File: src/rtl/rotary_encoder.sv
// Quadrature rotary encoder front end: two-flop synchronizers, per-channel
// debounce, a short power-up sequence and a modulo-4 signed position with
// one-cycle step/glitch pulses. All outputs come straight from registers.
module rotary_encoder #(
  parameter int DEBOUNCE_CYCLES = 16,
  parameter bit INVERT          = 1'b0
) (
  input  logic              clk,
  input  logic              reset,
  input  logic              enc_a,
  input  logic              enc_b,
  output logic signed [1:0] encoder_value,
  output logic              step_cw,
  output logic              step_ccw,
  output logic              glitch
);

  typedef enum logic [1:0] {
    INIT0 = 2'd0,
    INIT1 = 2'd1,
    RUN   = 2'd2
  } state_t;

  localparam logic [15:0] CNT_MAX = 16'(DEBOUNCE_CYCLES - 1);

  // Direction of a single-channel move on the stable {a,b} pair.
  // Forward order is 00 -> 10 -> 11 -> 01 -> 00.
  function automatic logic is_forward(input logic a_moved, input logic a_old,
                                      input logic b_old, input logic a_new,
                                      input logic b_new);
    logic fwd;
    if (a_moved) begin
      fwd = a_new ^ b_old;
    end else begin
      fwd = ~(b_new ^ a_old);
    end
    return fwd;
  endfunction

  state_t      r_state;
  state_t      w_state_next;
  logic        r_a_meta, r_a_sync, r_b_meta, r_b_sync;
  logic        r_a_stable, r_b_stable;
  logic        w_a_stable_next, w_b_stable_next;
  logic [15:0] r_a_cnt, r_b_cnt;
  logic [15:0] w_a_cnt_next, w_b_cnt_next;
  logic [1:0]  r_value, w_value_next;
  logic        r_step_cw, r_step_ccw, r_glitch;
  logic        w_cw_next, w_ccw_next, w_glitch_next;
  logic        w_a_accept, w_b_accept, w_fwd;

  // Two-flop synchronizers: the only logic that touches the raw pins.
  always_ff @(posedge clk or posedge reset) begin
    if (reset) begin
      r_a_meta <= 1'b0;
      r_a_sync <= 1'b0;
      r_b_meta <= 1'b0;
      r_b_sync <= 1'b0;
    end else begin
      r_a_meta <= enc_a;
      r_a_sync <= r_a_meta;
      r_b_meta <= enc_b;
      r_b_sync <= r_b_meta;
    end
  end

  // Next-state, debounce and output decode; everything defaults to "hold".
  always_comb begin
    w_state_next    = r_state;
    w_a_stable_next = r_a_stable;
    w_b_stable_next = r_b_stable;
    w_a_cnt_next    = r_a_cnt;
    w_b_cnt_next    = r_b_cnt;
    w_value_next    = r_value;
    w_cw_next       = 1'b0;
    w_ccw_next      = 1'b0;
    w_glitch_next   = 1'b0;
    w_a_accept      = 1'b0;
    w_b_accept      = 1'b0;
    w_fwd           = 1'b0;
    case (r_state)
      INIT0: begin
        w_state_next = INIT1;
        w_a_cnt_next = 16'd0;
        w_b_cnt_next = 16'd0;
      end
      INIT1: begin
        // Load from the first flop: that is what the sync flop holds after
        // this edge, so a pin steady across reset release never looks like
        // a pending change once RUN starts.
        w_state_next    = RUN;
        w_a_stable_next = r_a_meta;
        w_b_stable_next = r_b_meta;
        w_a_cnt_next    = 16'd0;
        w_b_cnt_next    = 16'd0;
      end
      RUN: begin
        w_state_next = RUN;
        if (r_a_sync == r_a_stable) begin
          w_a_cnt_next = 16'd0;
        end else if (r_a_cnt == CNT_MAX) begin
          w_a_accept      = 1'b1;
          w_a_stable_next = r_a_sync;
          w_a_cnt_next    = 16'd0;
        end else begin
          w_a_cnt_next = r_a_cnt + 16'd1;
        end
        if (r_b_sync == r_b_stable) begin
          w_b_cnt_next = 16'd0;
        end else if (r_b_cnt == CNT_MAX) begin
          w_b_accept      = 1'b1;
          w_b_stable_next = r_b_sync;
          w_b_cnt_next    = 16'd0;
        end else begin
          w_b_cnt_next = r_b_cnt + 16'd1;
        end
        w_fwd = is_forward(w_a_accept, r_a_stable, r_b_stable,
                           r_a_sync, r_b_sync) ^ INVERT;
        if (w_a_accept && w_b_accept) begin
          w_glitch_next = 1'b1;
        end else if (w_a_accept || w_b_accept) begin
          if (w_fwd) begin
            w_value_next = r_value + 2'd1;
            w_cw_next    = 1'b1;
          end else begin
            w_value_next = r_value - 2'd1;
            w_ccw_next   = 1'b1;
          end
        end else begin
          w_value_next = r_value;
        end
      end
      default: begin
        w_state_next = INIT0;
      end
    endcase
  end

  // State, debounce and output registers.
  always_ff @(posedge clk or posedge reset) begin
    if (reset) begin
      r_state    <= INIT0;
      r_a_stable <= 1'b0;
      r_b_stable <= 1'b0;
      r_a_cnt    <= 16'd0;
      r_b_cnt    <= 16'd0;
      r_value    <= 2'd0;
      r_step_cw  <= 1'b0;
      r_step_ccw <= 1'b0;
      r_glitch   <= 1'b0;
    end else begin
      r_state    <= w_state_next;
      r_a_stable <= w_a_stable_next;
      r_b_stable <= w_b_stable_next;
      r_a_cnt    <= w_a_cnt_next;
      r_b_cnt    <= w_b_cnt_next;
      r_value    <= w_value_next;
      r_step_cw  <= w_cw_next;
      r_step_ccw <= w_ccw_next;
      r_glitch   <= w_glitch_next;
    end
  end

  assign encoder_value = r_value;
  assign step_cw       = r_step_cw;
  assign step_ccw      = r_step_ccw;
  assign glitch        = r_glitch;

endmodule

File: config.mk
export PLATFORM = asap7
export DESIGN_NAME = rotary_encoder
export DESIGN_NICKNAME = d
export VERILOG_FILES = /design/src/rtl/rotary_encoder.sv
export SDC_FILE = /design/constraint.sdc
export NUM_CORES = 1
export LEC_CHECK = 0
export ABC_AREA = 0
export BUFFER_PORTS_ARGS = -buffer_cell BUFx2_ASAP7_75t_R
export CAP_MARGIN = 0
export CORE_MARGIN = 1.2
export CORE_UTILIZATION = 60
export CORNER = TC
export CTS_BUF_LIST = BUFx4_ASAP7_75t_R
export DETAILED_ROUTE_END_ITERATION = 10
export PLACE_DENSITY = 0.8
export SETUP_SLACK_MARGIN = 30.0
export SLEW_MARGIN = 25
export SYNTH_ARGS = -nofsm -noshare
export SYNTH_HDL_FRONTEND = slang
export SYNTH_SLANG_ARGS = --single-unit
File: constraint.sdc
# times in ps, capacitances in fF
create_clock -name clk -period 510 [get_ports clk]
set_clock_uncertainty 5 [all_clocks]
set_input_delay 127.5 -clock clk [delete_from_list [all_inputs] [get_ports clk]]
set_output_delay 127.5 -clock clk [all_outputs]
set_load 0.5 [all_outputs]
==> results.json, run 1 <==
{
  "cpPeakStageDelay_ps": 93,
  "grt_max_degree": 46,
  "htree_levels": 2,
  "p_per_area_mw_per_mm2": 3680,
  "cts_setup_buffers": 0,
  "dieArea_um2": 101,
  "max_freq_mhz": 2410,
  "crit_family": "simple AND/OR/NAND/NOR gates",
  "reg2reg_depth": 7,
  "cts_buffers": 5,
  "crit_fanout": 10,
  "final_core_util_pct": 71.6,
  "p_leak_nw": 28.1,
  "ys_seq_area_share_pct": 48.4,
  "crit_buf_inv": 0,
  "drt_first_pass_iters": 3,
  "report.final.slew_viol_count": 0,
  "crit_chain": "NOR2x1 -> OR2x2 -> OR4x1 -> OR5x1 -> OR3x1 -> XOR2x2 -> AND2x4",
  "routed_wl_um": 537,
  "grt_util_all_layers_pct": 6.84,
  "path_depth": 7,
  "clk_pin_slew_ps": 25,
  "wl_per_cell_um": 1.55,
  "cp-end-kind": "flip-flop",
  "critPathLaunch": "r_state[1]",
  "required_ps": 547,
  "ys_warn_count": 1,
  "whs_path_depth": 1,
  "tritoncts": "done",
  "max-slew-margin-rel_pct": 41.8,
  "path_class": "reg -> reg",
  "cts_buffer_depth": 2,
  "cts.repair.resized": 0,
  "worst_slew_pin_slew_ps": 186,
  "synth_cell_types": 25,
  "grt-ovfl-total": 0,
  "setup_violations": 0,
  "min_period_ps": 414,
  "grt_pass1_vias": 2063,
  "ctsRootBufferMaster": "BUFx4",
  "core_area_um2": 55.5,
  "ys_ff_latch": 45,
  "finalSetupTns_ps": 0,
  "worstSkewPairLatency_ps": 58,
  "antenna_left": 0,
  "die_w_um": 10.1,
  "rsz0062_at_grt": "false",
  "cts.sinks": 45,
  "viasPerCell": 6.52,
  "vias": 2261,
  "rows": 27,
  "nNetsFinal": 296,
  "chipHeight_um": 10.1,
  "syn_inst": 237,
  "grt_pass1_wl_um": 910,
  "hp-start": "r_a_meta",
  "drv_cap": 0,
  "timing.final.crit_share_pct": 81.2,
  "holdBufCountCts": 0,
  "r2r_start": "r_state[1]",
  "synth_area_um2": 35.2,
  "hold_viol": 0,
  "crit_slowest_cell": "DFFASRHQNx1",
  "port_buffers": 8,
  "drtIter0Drc": 49,
  "crit_arrival_ps": 452,
  "worstHoldPathType": "reg -> reg",
  "outcome": "complete, no violations",
  "avgSynthCellArea_um2": 0.149,
  "vdd_ir_drop_max_mv": 1.11,
  "final_cell_mix": "45 x DFFASRHQNx1, 45 x TIEHIx1, 23 x INVx1",
  "critPathLaunchType": "flip-flop",
  "initial_core_util_pct": 63.5,
  "drc": 0,
  "place_congestion": 0.565,
  "dp_hpwl_um": 400,
  "syn_to_final_growth_pct": 12.7,
  "io_pins": 9,
  "num_antenna_cells": 0,
  "drive_gt1_share_pct": 23.2
}
[routing by layer]
| layer | track usage [%] | wire, um | vias to the layer above |
|---|---|---|---|
| M2 | 14.4 | 194 | 1268 |
| M7 | 0 | 0 | - |
| M6 | 0 | 0 | 0 |
| M5 | 1.51 | 9 | 0 |
| M1 | - | - | 883 |
| M4 | 1.73 | 38 | 10 |
| M3 | 15.3 | 295 | 100 |
[registers in the layout, summed over array words and instances, names as in the netlist]
register       cells
encoder_value      2
glitch             1
r_a_cnt           16
r_a_meta           1
r_a_stable         1
r_a_sync           1
r_b_cnt           16
r_b_meta           1
r_b_stable         1
r_b_sync           1
r_state            2
step_ccw           1
step_cw            1
[logic make-up after synthesis]
kind of cell    synth area share, %
simple gates                   29.3
flops                          48.4
buf+inv                        4.10
xor+xnor                       6.83
other cells                   0.124
compound gates                 11.2
[synthesized netlist by cell type (all sizes together)]
| cell | number | area [um^2] |
|---|---|---|
| OA31 | 2 | 0.437 |
| NOR3 | 1 | 0.160 |
| BUF | 5 | 0.394 |
| XOR2 | 11 | 1.76 |
| OR5 | 3 | 0.350 |
| OR2 | 7 | 0.612 |
| AND4 | 12 | 1.22 |
| DFFASRHQN | 45 | 17.1 |
| AND5 | 3 | 0.350 |
| TIEHI | 1 | 0.0437 |
| OA211 | 3 | 0.350 |
| OAI21 | 10 | 1.17 |
| AND3 | 20 | 1.75 |
| OR4 | 10 | 1.02 |
| INV | 24 | 1.05 |
| AND2 | 16 | 1.46 |
| AOI21 | 2 | 0.233 |
| OR3 | 14 | 1.22 |
| OA21 | 7 | 0.714 |
| AO21 | 12 | 1.05 |
| NAND2 | 20 | 1.75 |
| XNOR2 | 4 | 0.642 |
| NOR2 | 5 | 0.437 |
[power by group]
group          switching (mW)  leakage (nW)  internal (mW)
clock                  0.0326         0.750         0.0193
combinational          0.0130          20.6        0.00899
sequential            0.00472          6.72         0.0675
total                  0.0504          28.1         0.0958
[worst reg2reg max path, stage delays in order, from the launching register on]
cell and delay, ps:
DFFASRHQNx1 93, NOR2x1 53, OR2x2 43, OR4x1 51
OR5x1 64, OR3x1 37, XOR2x2 36, AND2x4 18
[worst paths after layout]
check / end / slack [ps]
worst max-delay path: r_a_cnt[15] / 96
min in group asynchronous: r_a_cnt[7] / 106
worst min-delay path: r_a_sync / 46
worst min register to register: r_a_sync / 46
max in group asynchronous: r_state[1] / 357
worst max register to register: r_a_cnt[15] / 96
[through the flow]
stage / hold slack (ps) / setup WS [ps] / power (mW) / instances / cell area (um^2)
after floorplan: 46.7 / 134 / 0.0937 / 281 / 37.2
after global placement: 48.3 / 107 / 0.0959 / 339 / 39.0
after detailed placement: 48.1 / 99.1 / 0.0962 / 339 / 39.0
after CTS: 46.1 / 95.3 / 0.147 / 347 / 39.7
after global routing: 48.5 / 80.2 / 0.152 / 347 / 39.7
final: 46.0 / 95.8 / 0.146 / 347 / 39.7
[area by class of cell]
class	instances	area (um^2)
Sequential cell	45	17.1
Multi-Input combinational cell	162	16.7
Fill cell	285	15.8
Tie cell	45	1.97
Tap cell	54	1.57
Inverter	24	1.06
Timing Repair Buffer	9	0.671
Clock buffer	5	0.510
Clock inverter	3	0.175
Power figures use the tool's default switching activity.
==> run 2: changes to the inputs <==
--- a/config.mk
+++ b/config.mk
@@ -5,7 +5,7 @@
 export SDC_FILE = /design/constraint.sdc
 export NUM_CORES = 1
 export LEC_CHECK = 0
-export ABC_AREA = 0
+export ABC_AREA = 1
 export BUFFER_PORTS_ARGS = -buffer_cell BUFx2_ASAP7_75t_R
 export CAP_MARGIN = 0
 export CORE_MARGIN = 1.2
@@ -13,7 +13,7 @@
 export CORNER = TC
 export CTS_BUF_LIST = BUFx4_ASAP7_75t_R
 export DETAILED_ROUTE_END_ITERATION = 10
-export PLACE_DENSITY = 0.8
+export PLACE_DENSITY = 0.79
 export SETUP_SLACK_MARGIN = 30.0
 export SLEW_MARGIN = 25
 export SYNTH_ARGS = -nofsm -noshare
==> constraint.sdc (replaced) <==
# times in ps, capacitances in fF
create_clock -name clk -period 418 [get_ports clk]
set_clock_uncertainty 5 [all_clocks]
set_input_delay 104.5 -clock clk [delete_from_list [all_inputs] [get_ports clk]]
set_output_delay 104.5 -clock clk [all_outputs]
set_load 0.5 [all_outputs]
==> results.json, run 2 <==
{
  "outcome": "complete, no violations",
  "setup.worst_path.end": "r_a_cnt[15]",
  "cts.repair.resized": 0,
  "rows": 30,
  "finalPower_uw": 194,
  "dieArea_um2": 117,
  "chipHeight_um": 10.8,
  "rrSetupSlack_ps": 87,
  "yosysMostFrequentCell": "NAND2x1",
  "layout_commonest_cell": "NAND2x1",
  "drv_cap": 0,
  "num_antenna_cells": 0,
  "n_fill_cell": 361,
  "cts_buffer_depth": 2,
  "synth.area.top_cells": "DFFASRHQNx1 40%, NAND2x1 10%, NOR2x1 7.2%",
  "r2r_start": "r_a_cnt[8]",
  "worstSkewPairLatency_ps": 59,
  "crit_fanout": 11,
  "finalSetupTns_ps": 0,
  "grt_util_all_layers_pct": 7.00,
  "netlist_top_cells_count": "49 x NAND2x1, 45 x DFFASRHQNx1, 44 x INVx1, 35 x NOR2x1, 17 x OAI21x1",
  "ys_ff_latch": 45,
  "port_buffers": 8,
  "max-slew-margin-rel_pct": 40.2,
  "syn_to_final_growth_pct": 11.0,
  "required_ps": 455,
  "holdBufCountCts": 0,
  "setup_violations": 0,
  "min_period_ps": 331,
  "r2r-end": "r_a_cnt[15]",
  "grt_pass1_vias": 2488,
  "ctsRootBufferMaster": "BUFx4",
  "reg2reg_depth": 7,
  "fin_ws_ps": 87.1,
  "routed_wl_um": 610,
  "critPathLaunchType": "flip-flop",
  "viasPerCell": 6.23,
  "dpl_cell_area_um2": 46.4,
  "cts.sinks": 45,
  "htree_levels": 2,
  "yosysTopAreaCellShare_pct": 40.1,
  "crit_buf_inv": 1,
  "synth_area_um2": 42.5,
  "report.final.slew_viol_count": 0,
  "ys_warn_count": 1,
  "path_depth": 7,
  "max_freq_mhz": 3020,
  "tritoncts": "done",
  "final_area_um2": 47.2,
  "drive_gt1_share_pct": 19.1,
  "drc": 0,
  "die_w_um": 10.8,
  "worst_slew_pin_slew_ps": 191,
  "wl_per_cell_um": 1.45,
  "ys_seq_area_share_pct": 40.1,
  "crit_chain": "NAND2x2 -> NOR2x1 -> AND2x2 -> AO21x2 -> NAND2x1 -> INVx1 -> AOI21x1",
  "io_pins": 9,
  "drtIter0Drc": 47,
  "synth_cell_types": 34,
  "grt_max_degree": 46,
  "nNetsFinal": 365,
  "crit_slowest_cell": "DFFASRHQNx1",
  "core_area_um2": 67.8,
  "avgSynthCellArea_um2": 0.139,
  "critPathLaunch": "r_a_cnt[8]",
  "vias": 2631,
  "hold_viol": 0,
  "whs_path_depth": 1,
  "rsz0062_at_grt": "false",
  "worstHoldPathType": "in -> reg",
  "drt_first_pass_iters": 2,
  "timing.final.crit_share_pct": 79.2,
  "p_leak_nw": 32.8,
  "grt_pass1_wl_um": 1060,
  "timing.hold.ws_ps": 38.4,
  "cpPeakStageDelay_ps": 93,
  "cp-end-kind": "flip-flop",
  "final_cell_mix": "49 x NAND2x1, 45 x DFFASRHQNx1, 45 x TIEHIx1",
  "cts_buffers": 5,
  "place_congestion": 0.556,
  "pre_cts_ws_ps": 83.0,
  "grt-ovfl-total": 0,
  "yosys.area.top_type": "DFFASRHQNx1",
  "path_class": "reg -> reg",
  "antenna_left": 0,
  "dp_hpwl_um": 470,
  "crit_arrival_ps": 368,
  "syn_inst": 305,
  "cts_setup_buffers": 0,
  "crit_family": "simple AND/OR/NAND/NOR gates",
  "clk_pin_slew_ps": 27,
  "initial_core_util_pct": 62.7,
  "p_per_area_mw_per_mm2": 4100,
  "vdd_ir_drop_max_mv": 1.56,
  "largestRegisters": "r_a_cnt: 16 flops, r_b_cnt: 16 flops",
  "ys.flop_type": "DFFASRHQNx1",
  "synthArstFlopShare_pct": 100
}
==> run 2: changes by cell type in the layout (fill, tap and decap cells not counted), sizes merged, moves of 5 or more <==
cell,before,now
NOR2,5,39
NAND3,0,8
OR2,7,2
NOR3,1,6
AND4,12,3
NAND2,20,57
OAI21,10,17
INV,27,51
AND2,16,9
OR4,10,3
==> run 2: area by class of cell <==
cell class              count  area, um^2  area share, %
repair buffers              8       0.583           1.24
flip-flops and latches     45        17.1           36.2
tie cells                  45        1.97           4.17
clock buffers               5       0.510           1.08
inverters                  48        2.29           4.85
multi-input cells         208        22.8           48.2
clock inverters             3       0.262          0.556
well taps                  60        1.75           3.71
==> run 2: per-layer routing <==
metal | up-vias | GRT usage [%] | routed length [um] | part of all wire (%)
M7 | - | 0 | 0 | 0
M1 | 1026 | - | - | -
M3 | 87 | 15.4 | 326 | 53
M2 | 1504 | 15.2 | 238 | 39
M6 | 0 | 0 | 0 | 0
M4 | 14 | 1.56 | 35 | 5.7
M5 | 0 | 1.51 | 9 | 1.5
==> run 2: worst register-to-register path, delay by kind of cell, from the launching register on <==
kind	cells	stage delay [ps]
AOI/OAI and AO/OA	2	51
buffers and inverters	1	36
DFF	1	93
and+or+nand+nor	4	130
==> run 2: worst min-delay path by stage <==
stage | startpoint | endpoint | slack, ps
2_1_floorplan | r_b_meta | r_b_sync | 46
3_3_place_gp | r_a_meta | r_a_sync | 51
3_5_place_dp | r_a_meta | r_a_sync | 51
4_1_cts | enc_b | r_b_meta | 38
5_1_grt | enc_a | r_a_meta | 35
6_report | enc_b | r_b_meta | 38
==> run 2: report_power, final <==
part	switching, mW	total (mW)	internal (mW)
registers	0.00708	0.0907	0.0836
logic	0.0196	0.0317	0.0121
clock network	0.0458	0.0712	0.0253
total	0.0725	0.194	0.121
==> run 2: metrics by stage <==
stage	std cells	util, %
after detailed placement	414	68.5
final	422	69.6
after CTS	422	69.6
after floorplan	349	-
after global placement	414	68.5
after global routing	422	69.6
==> run 2: cell families (layout without fill, tap and decap cells) <==
logic type             after synthesis  in the layout  synth area share [%]
XOR/XNOR                             9              9                  3.46
buffers and inverters               51             64                  6.21
AND/OR/NAND/NOR                    158            158                  39.2
flip-flops                          45             45                  40.1
other                                1             45                 0.103
AO/OA/AOI/OAI                       41             41                  10.8
==> run 3: changes to the inputs <==
--- a/config.mk
+++ b/config.mk
@@ -9,11 +9,11 @@
 export BUFFER_PORTS_ARGS = -buffer_cell BUFx2_ASAP7_75t_R
 export CAP_MARGIN = 0
 export CORE_MARGIN = 1.2
-export CORE_UTILIZATION = 60
+export CORE_UTILIZATION = 58
 export CORNER = TC
 export CTS_BUF_LIST = BUFx4_ASAP7_75t_R
 export DETAILED_ROUTE_END_ITERATION = 10
-export PLACE_DENSITY = 0.79
+export PLACE_DENSITY = 0.8
 export SETUP_SLACK_MARGIN = 30.0
 export SLEW_MARGIN = 25
 export SYNTH_ARGS = -nofsm -noshare
==> constraint.sdc (replaced) <==
# times in ps, capacitances in fF
create_clock -name clk -period 285 [get_ports clk]
set_clock_uncertainty 5 [all_clocks]
set_input_delay 71.25 -clock clk [delete_from_list [all_inputs] [get_ports clk]]
set_output_delay 71.25 -clock clk [all_outputs]
set_load 0.5 [all_outputs]
==> results.json, run 3 (synthesis gave the netlist of run 2 again) <==
{
  "tritoncts": "done",
  "grt_pass1_vias": 2714,
  "routed_wl_um": 700,
  "dp_cells": 447,
  "viasPerCell": 5.97,
  "layout_commonest_cell": "BUFx3",
  "wl_per_cell_um": 1.45,
  "setup_violations": 0,
  "crit_arrival_ps": 305,
  "place_congestion": 0.550,
  "crit_slowest_cell": "DFFASRHQNx1",
  "dieArea_um2": 120,
  "worstHoldPathType": "in -> reg",
  "drv_cap": 0,
  "nNetsFinal": 425,
  "syn_to_final_growth_pct": 25.1,
  "outcome": "complete, no violations",
  "critPathLaunchType": "flip-flop",
  "die_w_um": 11.0,
  "dpl_cell_area_um2": 49.2,
  "vdd_ir_drop_max_mv": 2.01,
  "path_class": "reg -> reg",
  "max-slew-margin-rel_pct": 75.4,
  "report.final.slew_viol_count": 0,
  "grt_util_all_layers_pct": 7.38,
  "cts.sinks": 45,
  "cts_buffer_depth": 2,
  "clk_pin_slew_ps": 26,
  "p_per_area_mw_per_mm2": 5540,
  "drc": 0,
  "crit_fanout": 7,
  "cp-end-kind": "flip-flop",
  "htree_levels": 2,
  "hold_viol": 0,
  "initial_core_util_pct": 59.9,
  "rows": 31,
  "cp_common_cell": "NOR2x1",
  "grt_max_degree": 30,
  "grt_pass1_wl_um": 1180,
  "num_antenna_cells": 0,
  "max_freq_mhz": 3720,
  "largestRegisters": "r_a_cnt: 16 flops, r_b_cnt: 16 flops",
  "antenna_left": 0,
  "timing.final.crit_share_pct": 94.4,
  "crit_buf_inv": 2,
  "fin_ws_ps": 15.8,
  "required_ps": 320,
  "port_buffers": 8,
  "finalNonFillerCells": 483,
  "cts_buffers": 5,
  "ctsRootBufferMaster": "BUFx4",
  "rsz0062_at_grt": "true",
  "io_pins": 9,
  "worst_slew_pin_slew_ps": 78.8,
  "crit_chain": "NOR2x1 -> NOR2x1 -> INVx2 -> NAND2x1 -> AO21x2 -> NAND2x2 -> BUFx6f -> AND3x2",
  "timing.hold.ws_ps": 6.18,
  "min_period_ps": 269,
  "grt-ovfl-total": 0,
  "drive_gt1_share_pct": 32.3,
  "crit_family": "simple AND/OR/NAND/NOR gates",
  "finalSetupTns_ps": 0,
  "dp_hpwl_um": 520,
  "final_cell_mix": "53 x BUFx3, 49 x NAND2x1, 45 x DFFASRHQNx1, 45 x TIEHIx1, 38 x INVx1",
  "final_area_um2": 53.2,
  "worstSkewPairLatency_ps": 57,
  "drt_first_pass_iters": 3,
  "chipHeight_um": 11.0,
  "drtIter0Drc": 53,
  "core_area_um2": 71.0,
  "cpPeakStageDelay_ps": 74,
  "vias": 2885,
  "pre_cts_ws_ps": 1.59,
  "p_leak_nw": 44.8,
  "holdBufCountCts": 0
}
run 3: cell count changes in the layout (fill, tap and decap cells not counted), sizes merged:
cell	delta
INV	-2
NAND2	+1
BUF	+60
run 3: layer usage:
metal  GRT usage [%]  routed length [um]  part of all wire, %  vias to the layer above
M1                 -                   -                    -                     1148
M2              16.5                 266                   38                     1609
M3              15.9                 381                   54                      116
M4              1.39                  42                  6.0                       12
M5              1.82                  10                  1.4                        0
M6                 0                   0                    0                        0
M7                 0                   0                    0                        -
run 3: repair_timing:
item,4_1_cts,5_1_grt
endpoints found under the setup margin,34,37
gates cloned,1,0
setup buffers,25,3
pin swaps,19,15
gates resized for setup,12,4
run 3: power breakdown:
part	internal (mW)	switching, mW
Combinational	0.0310	0.0370
Sequential	0.123	0.00702
Clock	0.0391	0.0576
run 3: path summary, 6_finish.rpt:
path / start / endpoint / slack (ps) / cells past startpoint
max reg2reg: r_a_stable / r_a_cnt[1] / 16 / 8
min: enc_b / r_b_meta / 6 / 1
min in group asynchronous: reset / r_b_meta / 20 / 2
max: r_a_stable / r_a_cnt[1] / 16 / 8
min reg2reg: r_a_meta / r_a_sync / 51 / 1
max in group asynchronous: reset / r_a_cnt[15] / 178 / 3
run 3: worst reg2reg max path, delay by kind of cell, from the launching register on:
kind,cells,stage delay (ps)
buffers and inverters,2,40
AND/OR/NAND/NOR,5,102
flip-flops,1,74
AO/OA/AOI/OAI,1,31
run 3: final cells by class:
cell class / instances / area (um^2)
sequential: 45 / 17.1
inverter: 48 / 2.38
tap: 62 / 1.81
clock buffer: 6 / 0.612
clock inverter: 1 / 0.0583
multi-input combinational: 209 / 23.2
timing repair buffer: 67 / 6.09
tie: 45 / 1.97
fill: 345 / 17.8
run 3: metrics by stage:
stage	utilization, %	total power, mW
2_1_floorplan	-	0.179
3_3_place_gp	69.4	0.192
3_5_place_dp	69.4	0.193
4_1_cts	74.4	0.294
5_1_grt	75.0	0.304
6_report	75.0	0.295
